===== config.mk =====
export PLATFORM = ihp-sg13g2
export DESIGN_NAME = tile_switch
export DESIGN_NICKNAME = d
export VERILOG_FILES = /design/src/rtl/tile_switch.sv
export SDC_FILE = /design/constraint.sdc
export NUM_CORES = 1
export LEC_CHECK = 0
export ABC_AREA = 0
export BUFFER_PORTS_ARGS = -buffer_cell sg13g2_buf_4
export CORE_UTILIZATION = 35
export DETAILED_ROUTE_END_ITERATION = 6
export GPL_TIMING_DRIVEN = 0
export PLACE_DENSITY = 0.68
export SKIP_CTS_REPAIR_TIMING = 1
export SLEW_MARGIN = 20
export SYNTH_ARGS = -nofsm -noshare
export SYNTH_HDL_FRONTEND = slang
export SYNTH_SLANG_ARGS = --single-unit
export TNS_END_PERCENT = 100

===== constraint.sdc =====
create_clock -name clk -period 1.02 [get_ports clk]
set_input_delay 0.051 -clock clk [delete_from_list [all_inputs] [get_ports clk]]
set_output_delay 0.051 -clock clk [all_outputs]
set_load 0.1 [all_outputs]

===== src/rtl/tile_switch.sv =====
// Host-to-tile byte switch: routes host payload bytes onto per-tile buses and
// returns a tile's result byte after a fixed settle time.
module tile_switch #(
  parameter int NUM_TILES = 4,
  parameter int SETTLE    = 2
) (
  input  logic                   clk,
  input  logic                   rst_n,
  input  logic                   in_valid,
  output logic                   in_ready,
  input  logic [7:0]             in_data,
  output logic                   out_valid,
  input  logic                   out_ready,
  output logic [7:0]             out_data,
  output logic [8*NUM_TILES-1:0] tile_data_out,
  input  logic [8*NUM_TILES-1:0] tile_data_in,
  output logic                   busy,
  output logic                   err
);

  typedef enum logic [1:0] {S_HDR, S_PAY, S_WAIT, S_RESP} state_t;

  state_t                 state_q, state_d;
  logic [1:0]             idx_q, idx_d;
  logic [3:0]             cnt_q, cnt_d;
  logic [7:0]             out_data_q, out_data_d;
  logic                   err_q, err_d;
  logic [8*NUM_TILES-1:0] tile_q, tile_d;
  logic                   idx_ok;
  logic [7:0]             rd_byte;

  assign idx_ok = ({30'd0, idx_q} < 32'(NUM_TILES));

  // Out-of-range indices fall through to 8'h00.
  always_comb begin
    rd_byte = 8'h00;
    for (int i = 0; i < NUM_TILES; i++) begin
      if (idx_q == 2'(i)) rd_byte = tile_data_in[8*i +: 8];
    end
  end

  always_comb begin
    state_d    = state_q;
    idx_d      = idx_q;
    cnt_d      = cnt_q;
    out_data_d = out_data_q;
    err_d      = err_q;
    tile_d     = tile_q;
    unique case (state_q)
      S_HDR: begin
        if (in_valid) begin
          idx_d = in_data[1:0];
          if (in_data[7]) begin
            state_d = S_WAIT;
            cnt_d   = 4'(SETTLE - 1);
          end else begin
            state_d = S_PAY;
          end
        end
      end
      S_PAY: begin
        if (in_valid) begin
          for (int i = 0; i < NUM_TILES; i++) begin
            if (idx_q == 2'(i)) tile_d[8*i +: 8] = in_data;
          end
          if (!idx_ok) err_d = 1'b1;
          state_d = S_HDR;
        end
      end
      S_WAIT: begin
        if (cnt_q == 4'd0) begin
          out_data_d = rd_byte;
          if (!idx_ok) err_d = 1'b1;
          state_d = S_RESP;
        end else begin
          cnt_d = cnt_q - 4'd1;
        end
      end
      S_RESP: begin
        if (out_ready) state_d = S_HDR;
      end
      default: state_d = S_HDR;
    endcase
  end

  always_ff @(posedge clk or negedge rst_n) begin
    if (!rst_n) begin
      state_q    <= S_HDR;
      idx_q      <= 2'd0;
      cnt_q      <= 4'd0;
      out_data_q <= 8'h00;
      err_q      <= 1'b0;
      tile_q     <= '0;
    end else begin
      state_q    <= state_d;
      idx_q      <= idx_d;
      cnt_q      <= cnt_d;
      out_data_q <= out_data_d;
      err_q      <= err_d;
      tile_q     <= tile_d;
    end
  end

  assign in_ready      = (state_q == S_HDR) || (state_q == S_PAY);
  assign out_valid     = (state_q == S_RESP);
  assign busy          = (state_q != S_HDR);
  assign out_data      = out_data_q;
  assign err           = err_q;
  assign tile_data_out = tile_q;

endmodule


After elaboration in Yosys (flattened, before gate mapping). Cells that the tools add are included.

Add/sub/neg operators: 1. Equal/unequal tests: 12. Muxes and demuxes: 14. Reductions and logical operators: 14.

Operators by type and width (count): two-way mux 8 bit (4); two-way mux 4 bit (3); AND reduction 3 bit (4); two-way mux 2 bit (5); inequality test 2 bit (second input constant) (5); == test 2 bit (second input constant) (4); case mux 2 bit (4 select lines) (1); case mux 4 bit (2 select lines) (1); AND reduction 4 bit (2); == test 2 x 1 -> 1 bit (second input constant) (2); logical NOT 2 bit (2); logical NOT 4 bit (1); AND reduction 2 bit (2); nonzero test 2 bit (2); subtractor 4 x 1 -> 4 bit (second input constant) (1); inequality test 2 x 1 -> 1 bit (second input constant) (1); logical OR 1 bit (1).

Flip-flop bits (word level): 48. Input port bits: 44. Output and inout port bits: 44. Logic and storage cells: 49.

Logic depth before layout (Yosys ltp). Gate-level depths: netlist of run 1.

Depth in word-level cells: 5. Depth in mapped cells: 5.

Worst setup path after synthesis of run 1. OpenSTA, ideal clock, no wires.

Path type: register to register. From: register state_q[1]. To: register tile_q[10], in the netlist tile_data_out[10]. Library setup time: 0.126 ns. Arrival: 0.937 ns. Data required time: 0.894 ns. Slack: -0.043 ns. Stages on the path, launching flop included: 6. Path buffers: 1. Clock period less this slack: 1.063 ns. Cells stage by stage: dfrbpq_1 -> buf_8 -> inv_4 -> nand2_1 -> nor3_2 -> mux2_1.

Longest elaborated chain between the ends: 2.

RTL lines: from (decl) (line 23) `state_t state_q, state_d;`; from (signal assigned) (line 95) `state_q <= state_d;`; == test 2 x 1 -> 1 bit (line 49) `unique case (state_q)`; AND reduction 3 bit (no line); to (signal assigned) (line 100) `tile_q <= tile_d;`; to (decl) (line 28) `logic [8*NUM_TILES-1:0] tile_q, tile_d;`.

Every way passes these cells. A chain may end at the register's enable or synchronous reset.

Worst setup path in the final report of run 1.
From: register state_q[1]. To: register tile_q[8], in the netlist tile_data_out[8].

The elaborated chain is that of the path after synthesis.

==> results of run 1 <==
-- critical path, cell delays in order, from the launching register on --
cell,delay (ns)
dfrbpq_2,0.20
buf_8,0.08
buf_4,0.10
inv_8,0.03
nand2_2,0.06
nor3_2,0.13
buf_8,0.13
mux2_1,0.16
-- power breakdown --
part	total (W)	switching [W]	internal, W
registers	0.00402	0.000310	0.00371
clock network	0.000714	0.000389	0.000324
logic	0.00559	0.00357	0.00202
-- metrics by stage --
stage / utilization (%) / TNS [ns] / worst slack [ns]
floorplan: - / 0 / 0.0206
global placement: 48.2 / -4.05 / -0.208
detailed placement: 49.1 / -8.38 / -0.339
CTS: 50.3 / -9.12 / -0.362
global route: 52.1 / -0.224 / -0.0255
finish: 52.1 / 0 / 0.0194
-- synthesized netlist by cell type, drive strengths merged --
| library cell | instances | area, um2 |
|---|---|---|
| mux4 | 8 | 305 |
| dfrbpq | 48 | 2350 |
| inv | 3 | 21.8 |
| tielo | 1 | 7.26 |
| nand2b | 4 | 36.3 |
| mux2 | 42 | 762 |
| a21oi | 4 | 36.3 |
| a21o | 1 | 12.7 |
| nand3 | 1 | 9.07 |
| nor2b | 3 | 27.2 |
| o21ai | 6 | 54.4 |
| or2 | 2 | 18.1 |
| buf | 6 | 81.6 |
| nor4 | 1 | 21.8 |
| nor3 | 3 | 41.7 |
| and3 | 1 | 12.7 |
| nor2 | 5 | 39.9 |
| a22oi | 1 | 10.8 |
| and2 | 3 | 27.2 |
| nand2 | 5 | 36.3 |
-- cells by family after synthesis --
logic type	count (synthesis)	synth area share (%)
buffers and inverters	9	2.64
and+or+nand+nor	28	6.91
DFF	48	60.1
muxes	50	27.3
AOI/OAI and AO/OA	12	2.92
other	1	0.185
-- placed cells by master (no fill, tap or decap), types with 3 or more instances in the layout --
master    synthesis  routed
a21oi_1           4       4
and2_1            3       3
buf_1             1       9
buf_2             3       4
buf_4             0      96
buf_8             2       9
dfrbpq_1         48      47
mux2_1           42      42
mux4_1            8       8
nand2_1           5       4
nand2b_1          4       4
nor2_1            4       3
o21ai_1           6       6
-- metal layers --
metal   GRT usage, %  up-vias
Metal1             -      812
Metal3          11.2        9
Metal5             0        -
Metal2          13.1      654
Metal4             0        0
-- final timing paths --
| check | cells after the start | end | slack (ns) |
|---|---|---|---|
| max | 7 | tile_data_out[8] | 0.02 |
| min | 2 | tile_data_out[22] | 0.02 |
| max reg2reg | 7 | tile_data_out[8] | 0.02 |
| min reg2reg | 2 | cnt_q[3] | 0.30 |
| max in group asynchronous | 3 | tile_data_out[20] | 0.54 |
| min in group asynchronous | 2 | state_q[0] | 0.12 |
-- area by class of cell --
| class | count | area (um2) |
|---|---|---|
| multi-input combinational | 90 | 1460 |
| fill | 577 | 5140 |
| tie | 1 | 7.26 |
| sequential | 48 | 2350 |
| inverter | 3 | 29.0 |
| buffer | 6 | 81.6 |
| clock buffer | 9 | 131 |
| timing repair buffer | 105 | 1530 |
-- flip-flops by register name, summed over array words and instances (netlist names) --
signal / count
idx_q: 2
state_q: 2
cnt_q: 4
out_data: 8
tile_data_out: 32
==> impl_metrics.json, run 1 <==
{
  "timing.hold.ws_ns": 0.0226,
  "grt_pass1_vias": 1709,
  "ctsHtreeMaxLevel": 3,
  "overflow": 0,
  "cts_buffer_depth": 2,
  "drt_pre_antenna_iters": 4,
  "avgViaCountPerCell": 5.63,
  "setup_viol": 0,
  "worstPathArrival_ns": 1.11,
  "ys_types": 25,
  "die-area_um2": 19800,
  "hp-start": "in_data[6]",
  "max_slew_margin_pct": 90.7,
  "portBuffers": 86,
  "num_vias": 1475,
  "syn_nets": 192,
  "syn_avg_cell_area_um2": 26.4,
  "rsz0062_at_grt": "true",
  "route.metal3.wl_um": 4500,
  "hold_class": "input port to flop",
  "peakVddDrop_mv": 14.9,
  "layout.cells.non_filler": 262,
  "ys_warn_count": 1,
  "design_area_um2": 5590,
  "io_pins": 88,
  "grt.total_usage_pct": 6.03,
  "synth_seq_cells": 48,
  "final_nets": 308,
  "r2r-start": "state_q[1]",
  "clock_latency_ns": 0.23,
  "placed_cells": 247,
  "clock-sinks": 48,
  "routed.top_layer": "Metal4",
  "fmax_mhz": 999,
  "hpwlAfterDp_um": 6760,
  "cp-start-kind": "flop",
  "hold_viol": 0,
  "wl_metal2_um": 3910,
  "fin_crit_ns": 1.00,
  "synthCells": 148,
  "crit_start": "state_q[1]",
  "cts-root-buf": "buf_4",
  "status": "completed",
  "wl_um": 8440,
  "initial_core_util_pct": 36.5,
  "die_w_um": 141,
  "first_iter_violations": 81,
  "crit_fanout": 8,
  "clock_skew_ns": 0.00340,
  "ant_nets": 0,
  "die_height_um": 141,
  "power_density_nw_per_um2": 1850,
  "layout-drive-gt1-share_pct": 45.0,
  "drc_errors": 0,
  "grt_pass1_wl_um": 12800,
  "wl_metal4_um": 34,
  "p_total_w": 0.0103,
  "seq_area_frac_synth_pct": 60.1,
  "core.rowCount": 27,
  "end_kind": "flop",
  "grt_max_degree": 9,
  "cts_buffers": 9,
  "routedWlPerCell_um": 32.2,
  "drv_fanout": 0,
  "cts_tree": "built",
  "core_um2": 10700,
  "slew_viol_final": 0,
  "clk_pin_slew_ns": 0.05,
  "antenna_found_initial": 0,
  "place_area_um2": 5270,
  "netlist_area_um2": 3910,
  "fin_crit_sh_pct": 98.1,
  "drv_cap": 0,
  "area_growth_pct": 42.9,
  "worstPathRequired_ns": 1.13,
  "p_leak_nw": 371,
  "critical_path_class": "flop to flop",
  "place_congestion": 0.591,
  "tightest_slew_ns": 0.232,
  "n_tap_cell": 0,
  "antenna_cells": 0
}
No activity file was read; power rests on OpenSTA's default activity.
==> inputs of run 2 (changes only) <==
Settings changed: BUFFER_PORTS_ARGS -buffer_cell sg13g2_buf_4 to -buffer_cell sg13g2_buf_2, CORE_ASPECT_RATIO from default to 0.75.
==> run 2 against run 1 <==
Net effect: total power fell by 3.7%; first-iteration DRC count shrank 30%; non-clock buffer count rose by 2; final cell count is 0.76% higher; clock-buffer cell count unchanged; largest cell class unchanged.
==> impl_metrics.json, run 2 (same netlist as run 1, synthesis figures left out) <==
{
  "die-area_um2": 19900,
  "layout.cells.non_filler": 264,
  "end_kind": "flop",
  "max_slew_margin_pct": 91.0,
  "grt.total_usage_pct": 5.48,
  "fmax_mhz": 1000,
  "fillCellCount": 599,
  "layout_common_cells": "buf_2, dfrbpq_1, mux2_1, buf_4, buf_1",
  "path_buf_inv": 4,
  "cts_buffer_depth": 2,
  "place_congestion": 0.558,
  "p_leak_nw": 375,
  "hp-start": "in_data[5]",
  "cts_buffers": 9,
  "avgViaCountPerCell": 5.60,
  "num_vias": 1479,
  "crit_slowest_cell": "dfrbpq_2",
  "io_pins": 88,
  "die_w_um": 157,
  "drv_fanout": 0,
  "ctsHtreeMaxLevel": 3,
  "antenna_cells": 0,
  "layout_setup_ws_ns": 0.0206,
  "crit_chain": "buf_8, buf_16, nand3_1, buf_1, nor2_2, buf_8, mux2_1",
  "cp-start-kind": "flop",
  "clk_pin_slew_ns": 0.05,
  "worstPathArrival_ns": 1.12,
  "wl_um": 7920,
  "cp_common_cell": "buf_8",
  "die_height_um": 127,
  "ant_nets": 0,
  "overflow": 0,
  "grt_pass1_vias": 1684,
  "path_delay_family": "buffers and inverters",
  "rsz0062_at_grt": "true",
  "clock_skew_ns": 0.00332,
  "routedWlPerCell_um": 30.0,
  "clock-sinks": 48,
  "hold_class": "input port to flop",
  "worstPathRequired_ns": 1.14,
  "hpwlAfterDp_um": 6230,
  "final_util_pct": 48.9,
  "layout-drive-gt1-share_pct": 46.2,
  "portBuffers": 86,
  "first_iter_violations": 57,
  "status": "completed",
  "place_ws_ns": -0.415,
  "peakVddDrop_mv": 20.2,
  "cp_slowest_stage_delay_ns": 0.21,
  "n_tap_cell": 0,
  "power_density_nw_per_um2": 1930,
  "cts-root-buf": "buf_4",
  "hold_viol": 0,
  "placed_cells": 246,
  "fin_crit_ns": 0.999,
  "drv_cap": 0,
  "antenna_found_initial": 0,
  "tightest_slew_ns": 0.225,
  "drc_errors": 0,
  "clock_latency_ns": 0.23,
  "core.rowCount": 23,
  "initial_core_util_pct": 37.1,
  "final_nets": 310,
  "critical_path_class": "flop to flop",
  "fin_crit_sh_pct": 98.0,
  "cts_tree": "built",
  "core_um2": 10600,
  "grt_max_degree": 9,
  "slew_viol_final": 0,
  "largest_register_ffs": 32,
  "drt_pre_antenna_iters": 4,
  "final_common_cell": "buf_2",
  "area_growth_pct": 31.8,
  "r2r-start": "state_q[0]",
  "crit_fanout": 8,
  "setup_viol": 0,
  "grt_pass1_wl_um": 11700,
  "crit_start": "state_q[0]"
}
==> run 2: changes by cell type in the layout (fill, tap and decap cells not counted) <==
cell / change
buf_2: +86
buf_4: -83
buf_8: -2
dfrbpq_1: -2
dfrbpq_2: +2
buf_1: +1
buf_16: +1
dlygate4sd3_1: -1
==> run 2: where the power goes <==
part           switching (W)  total (W)  internal, W
combinational        0.00355    0.00522      0.00167
clock               0.000390   0.000714     0.000324
sequential          0.000285    0.00400      0.00371
==> run 2: area by class of cell <==
cell class	instances	area, um2	share of cell area, %
flip-flops and latches	48	2360	45.7
multi-input cells	90	1460	28.3
repair buffers	107	1090	21.2
clock buffers	9	131	2.53
inverters	3	29.0	0.563
plain buffers	6	81.6	1.58
tie cells	1	7.26	0.141
==> run 2: layer usage <==
layer   GRT usage [%]  routed length [um]
Metal5              0                   0
Metal3           9.52                3760
Metal2           12.7                4120
Metal4              0                  36
==> run 2: through the flow <==
stage          hold WS [ns]  TNS (ns)  cell area [um2]  total power [W]
2_1_floorplan         0.127         0             3920          0.00804
3_3_place_gp          0.202     -3.89             4700          0.00897
3_5_place_dp          0.207    -14.48             4790          0.00906
4_1_cts             -0.0441    -11.35             4920          0.00978
5_1_grt             0.00940    -0.422             5160           0.0103
6_report             0.0301         0             5160          0.00993
==> run 2: path summary, 6_finish.rpt <==
kind | cells after the start | slack (ns) | endpoint
setup reg to reg | 7 | 0.02 | tile_data_out[24]
hold / removal | 2 | 0.03 | tile_data_out[13]
min in group asynchronous | 2 | 0.17 | tile_data_out[5]
setup / recovery | 7 | 0.02 | tile_data_out[24]
max in group asynchronous | 5 | 0.11 | tile_data_out[14]
hold reg to reg | 2 | 0.29 | cnt_q[3]
==> run 2: worst reg2reg max path, delay by kind of cell, from the launching register on <==
| family | cells | stage delay [ns] |
|---|---|---|
| muxes | 1 | 0.16 |
| buffers and inverters | 4 | 0.34 |
| and+or+nand+nor | 2 | 0.17 |
| DFF | 1 | 0.21 |
==> inputs of run 3 (changes only) <==
Settings changed: ABC_AREA 0 to 1, CORE_MARGIN from default to 20, PLACE_DENSITY 0.68 to 0.67.
==> run 3 against run 2 <==
Net effect: hold slack better by 0.013 ns; highest routed layer unchanged; global-route usage grew 0.67 points; design area up 12%; synthesized area up 8.6%; clock skew fell by 0.0010 ns.
==> impl_metrics.json, run 3 <==
{
  "status": "completed",
  "drv_cap": 0,
  "place_congestion": 0.508,
  "area_growth_pct": 36.0,
  "tightest_slew_ns": 0.237,
  "seq_area_frac_synth_pct": 55.3,
  "cts_buffer_depth": 2,
  "crit_fanout": 8,
  "synth_seq_cells": 48,
  "place_area_um2": 5190,
  "initial_core_util_pct": 37.0,
  "die_w_um": 167,
  "antenna_found_initial": 0,
  "final_nets": 451,
  "max_slew_margin_pct": 90.6,
  "p_int_w": 0.00565,
  "n_tap_cell": 0,
  "power_density_nw_per_um2": 1820,
  "io_pins": 88,
  "drv_fanout": 0,
  "avgViaCountPerCell": 5.26,
  "fmax_mhz": 1020,
  "p_leak_nw": 396,
  "antenna_cells": 0,
  "grt_pass1_vias": 2211,
  "combPwrFrac_pct": 53.0,
  "reg2regPathDepth": 9,
  "end_kind": "flop",
  "cts-root-buf": "buf_4",
  "synth_top_area_share_pct": 55.3,
  "setup_viol": 0,
  "synth_common_cells": "nor2_1, nand2_1, dfrbpq_1",
  "largest_register_ffs": 32,
  "synth_ff_type": "dfrbpq_1",
  "layout-drive-gt1-share_pct": 37.1,
  "timing.hold.ws_ns": 0.0431,
  "routedWlPerCell_um": 25.8,
  "clock_latency_ns": 0.23,
  "design_area_um2": 5780,
  "r2r_end": "out_data[5]",
  "fin_crit_ns": 0.984,
  "fin_crit_sh_pct": 96.4,
  "critical_path_class": "flop to flop",
  "core.rowCount": 24,
  "ctsHtreeMaxLevel": 3,
  "p_switching_w": 0.00488,
  "die-area_um2": 22600,
  "cts_tree": "built",
  "peakVddDrop_mv": 21.4,
  "drc_errors": 0,
  "worstPathArrival_ns": 1.10,
  "drt_pre_antenna_iters": 4,
  "first_iter_violations": 120,
  "hpwlAfterDp_um": 8240,
  "overflow": 0,
  "grt_pass1_wl_um": 15100,
  "swShare_pct": 46.4,
  "clock-sinks": 48,
  "ys_types": 20,
  "r2r_setup_slack_ns": 0.04,
  "worstPathRequired_ns": 1.13,
  "ant_nets": 0,
  "ys_warn_count": 1,
  "finalSetupTns_ns": 0,
  "synthCells": 267,
  "cp-endpoint": "out_data[5]",
  "syn_avg_cell_area_um2": 15.9,
  "synth_most_common_cell": "nor2_1",
  "cts_buffers": 9,
  "clk_pin_slew_ns": 0.05,
  "p_clk_share_pct": 8.0,
  "rsz0062_at_grt": "true",
  "yosys-top-cells-area": "dfrbpq_1, nor2_1, nand2_1",
  "final_util_pct": 50.3,
  "core_um2": 11500,
  "syn_nets": 311,
  "hold_class": "input port to flop",
  "hold_viol": 0,
  "cp-start-kind": "flop",
  "clock_skew_ns": 0.00227,
  "num_vias": 2166,
  "r2r-start": "state_q[1]",
  "fillCellCount": 676,
  "grt_max_degree": 9,
  "grt.total_usage_pct": 6.15,
  "layout_common_cells": "buf_2, nand2_1, nor2_1, dfrbpq_1, a21oi_1",
  "final_common_cell": "buf_2",
  "portBuffers": 86,
  "seqPwrFrac_pct": 39.1,
  "wl_um": 10600,
  "yosys.area.top_type": "dfrbpq_1",
  "die_height_um": 135,
  "netlist_area_um2": 4250,
  "crit_start": "state_q[1]",
  "slew_viol_final": 0
}
run 3: cell types whose count changed in the layout (fill, tap and decap cells not counted), sizes merged, moves of 2 or more:
cell	previous run	this run
o21ai	6	2
and2	3	0
buf	121	155
nand2b	4	1
nand3	1	27
nor2	5	62
mux2	42	0
or2	2	0
mux4	8	0
nand2	5	49
inv	3	17
a21oi	4	42
run 3: cell families (layout without fill, tap and decap cells):
group | Yosys count | after routing | synth area share [%]
AO/OA/AOI/OAI | 44 | 44 | 10.3
buffers and inverters | 27 | 172 | 6.19
AND/OR/NAND/NOR | 145 | 145 | 27.3
flip-flops | 48 | 48 | 55.3
other | 1 | 1 | 0.171
XOR/XNOR | 2 | 2 | 0.683
run 3: how the worst min path moves through the flow:
stage / end / slack (ns) / cells past startpoint / startpoint
4_1_cts: state_q[1] / 0.04 / 4 / out_ready
3_3_place_gp: cnt_q[3] / 0.27 / 2 / cnt_q[3]
3_5_place_dp: cnt_q[3] / 0.28 / 2 / cnt_q[3]
6_report: state_q[1] / 0.04 / 4 / out_ready
5_1_grt: state_q[1] / 0.04 / 4 / out_ready
2_1_floorplan: cnt_q[0] / 0.15 / 0 / rst_n
run 3: routing by layer:
layer / routed length, um / track usage (%)
Metal5: 0 / 0
Metal4: 96 / 0
Metal3: 4910 / 10.4
Metal2: 5610 / 14.8
run 3: power by group through the flow:
stage          combinational, W  clock (W)  sequential [W]
4_1_cts                 0.00520   0.000859         0.00410
3_3_place_gp            0.00505          0         0.00411
2_1_floorplan           0.00143          0         0.00666
6_report                0.00558   0.000840         0.00411
5_1_grt                 0.00590   0.000928         0.00417
3_5_place_dp            0.00518          0         0.00413
run 3: area by class of cell:
class / count / area, um2 / area share, %
buffer: 10 / 167 / 2.89
inverter: 17 / 107 / 1.85
multi-input combinational: 191 / 1640 / 28.4
tie: 1 / 7.26 / 0.126
timing repair buffer: 129 / 1310 / 22.7
clock buffer: 16 / 181 / 3.14
sequential: 48 / 2360 / 40.9
run 3: metrics by stage:
stage	power (W)	setup slack, ns	cells
2_1_floorplan	0.00809	-0.00329	267
3_3_place_gp	0.00915	-0.122	353
3_5_place_dp	0.00931	-0.410	374
4_1_cts	0.0102	-0.423	390
5_1_grt	0.0110	-0.0215	412
6_report	0.0105	0.0363	412
run 3: worst max-delay path, stage by stage, from the launching register on:
cell and delay (ns):
dfrbpq_2 0.24, inv_8 0.04, nor2_2 0.07, nand2_2 0.06, nor2_2 0.08, buf_8 0.10
buf_8 0.07, buf_4 0.11, nor2_1 0.05, a21oi_1 0.06
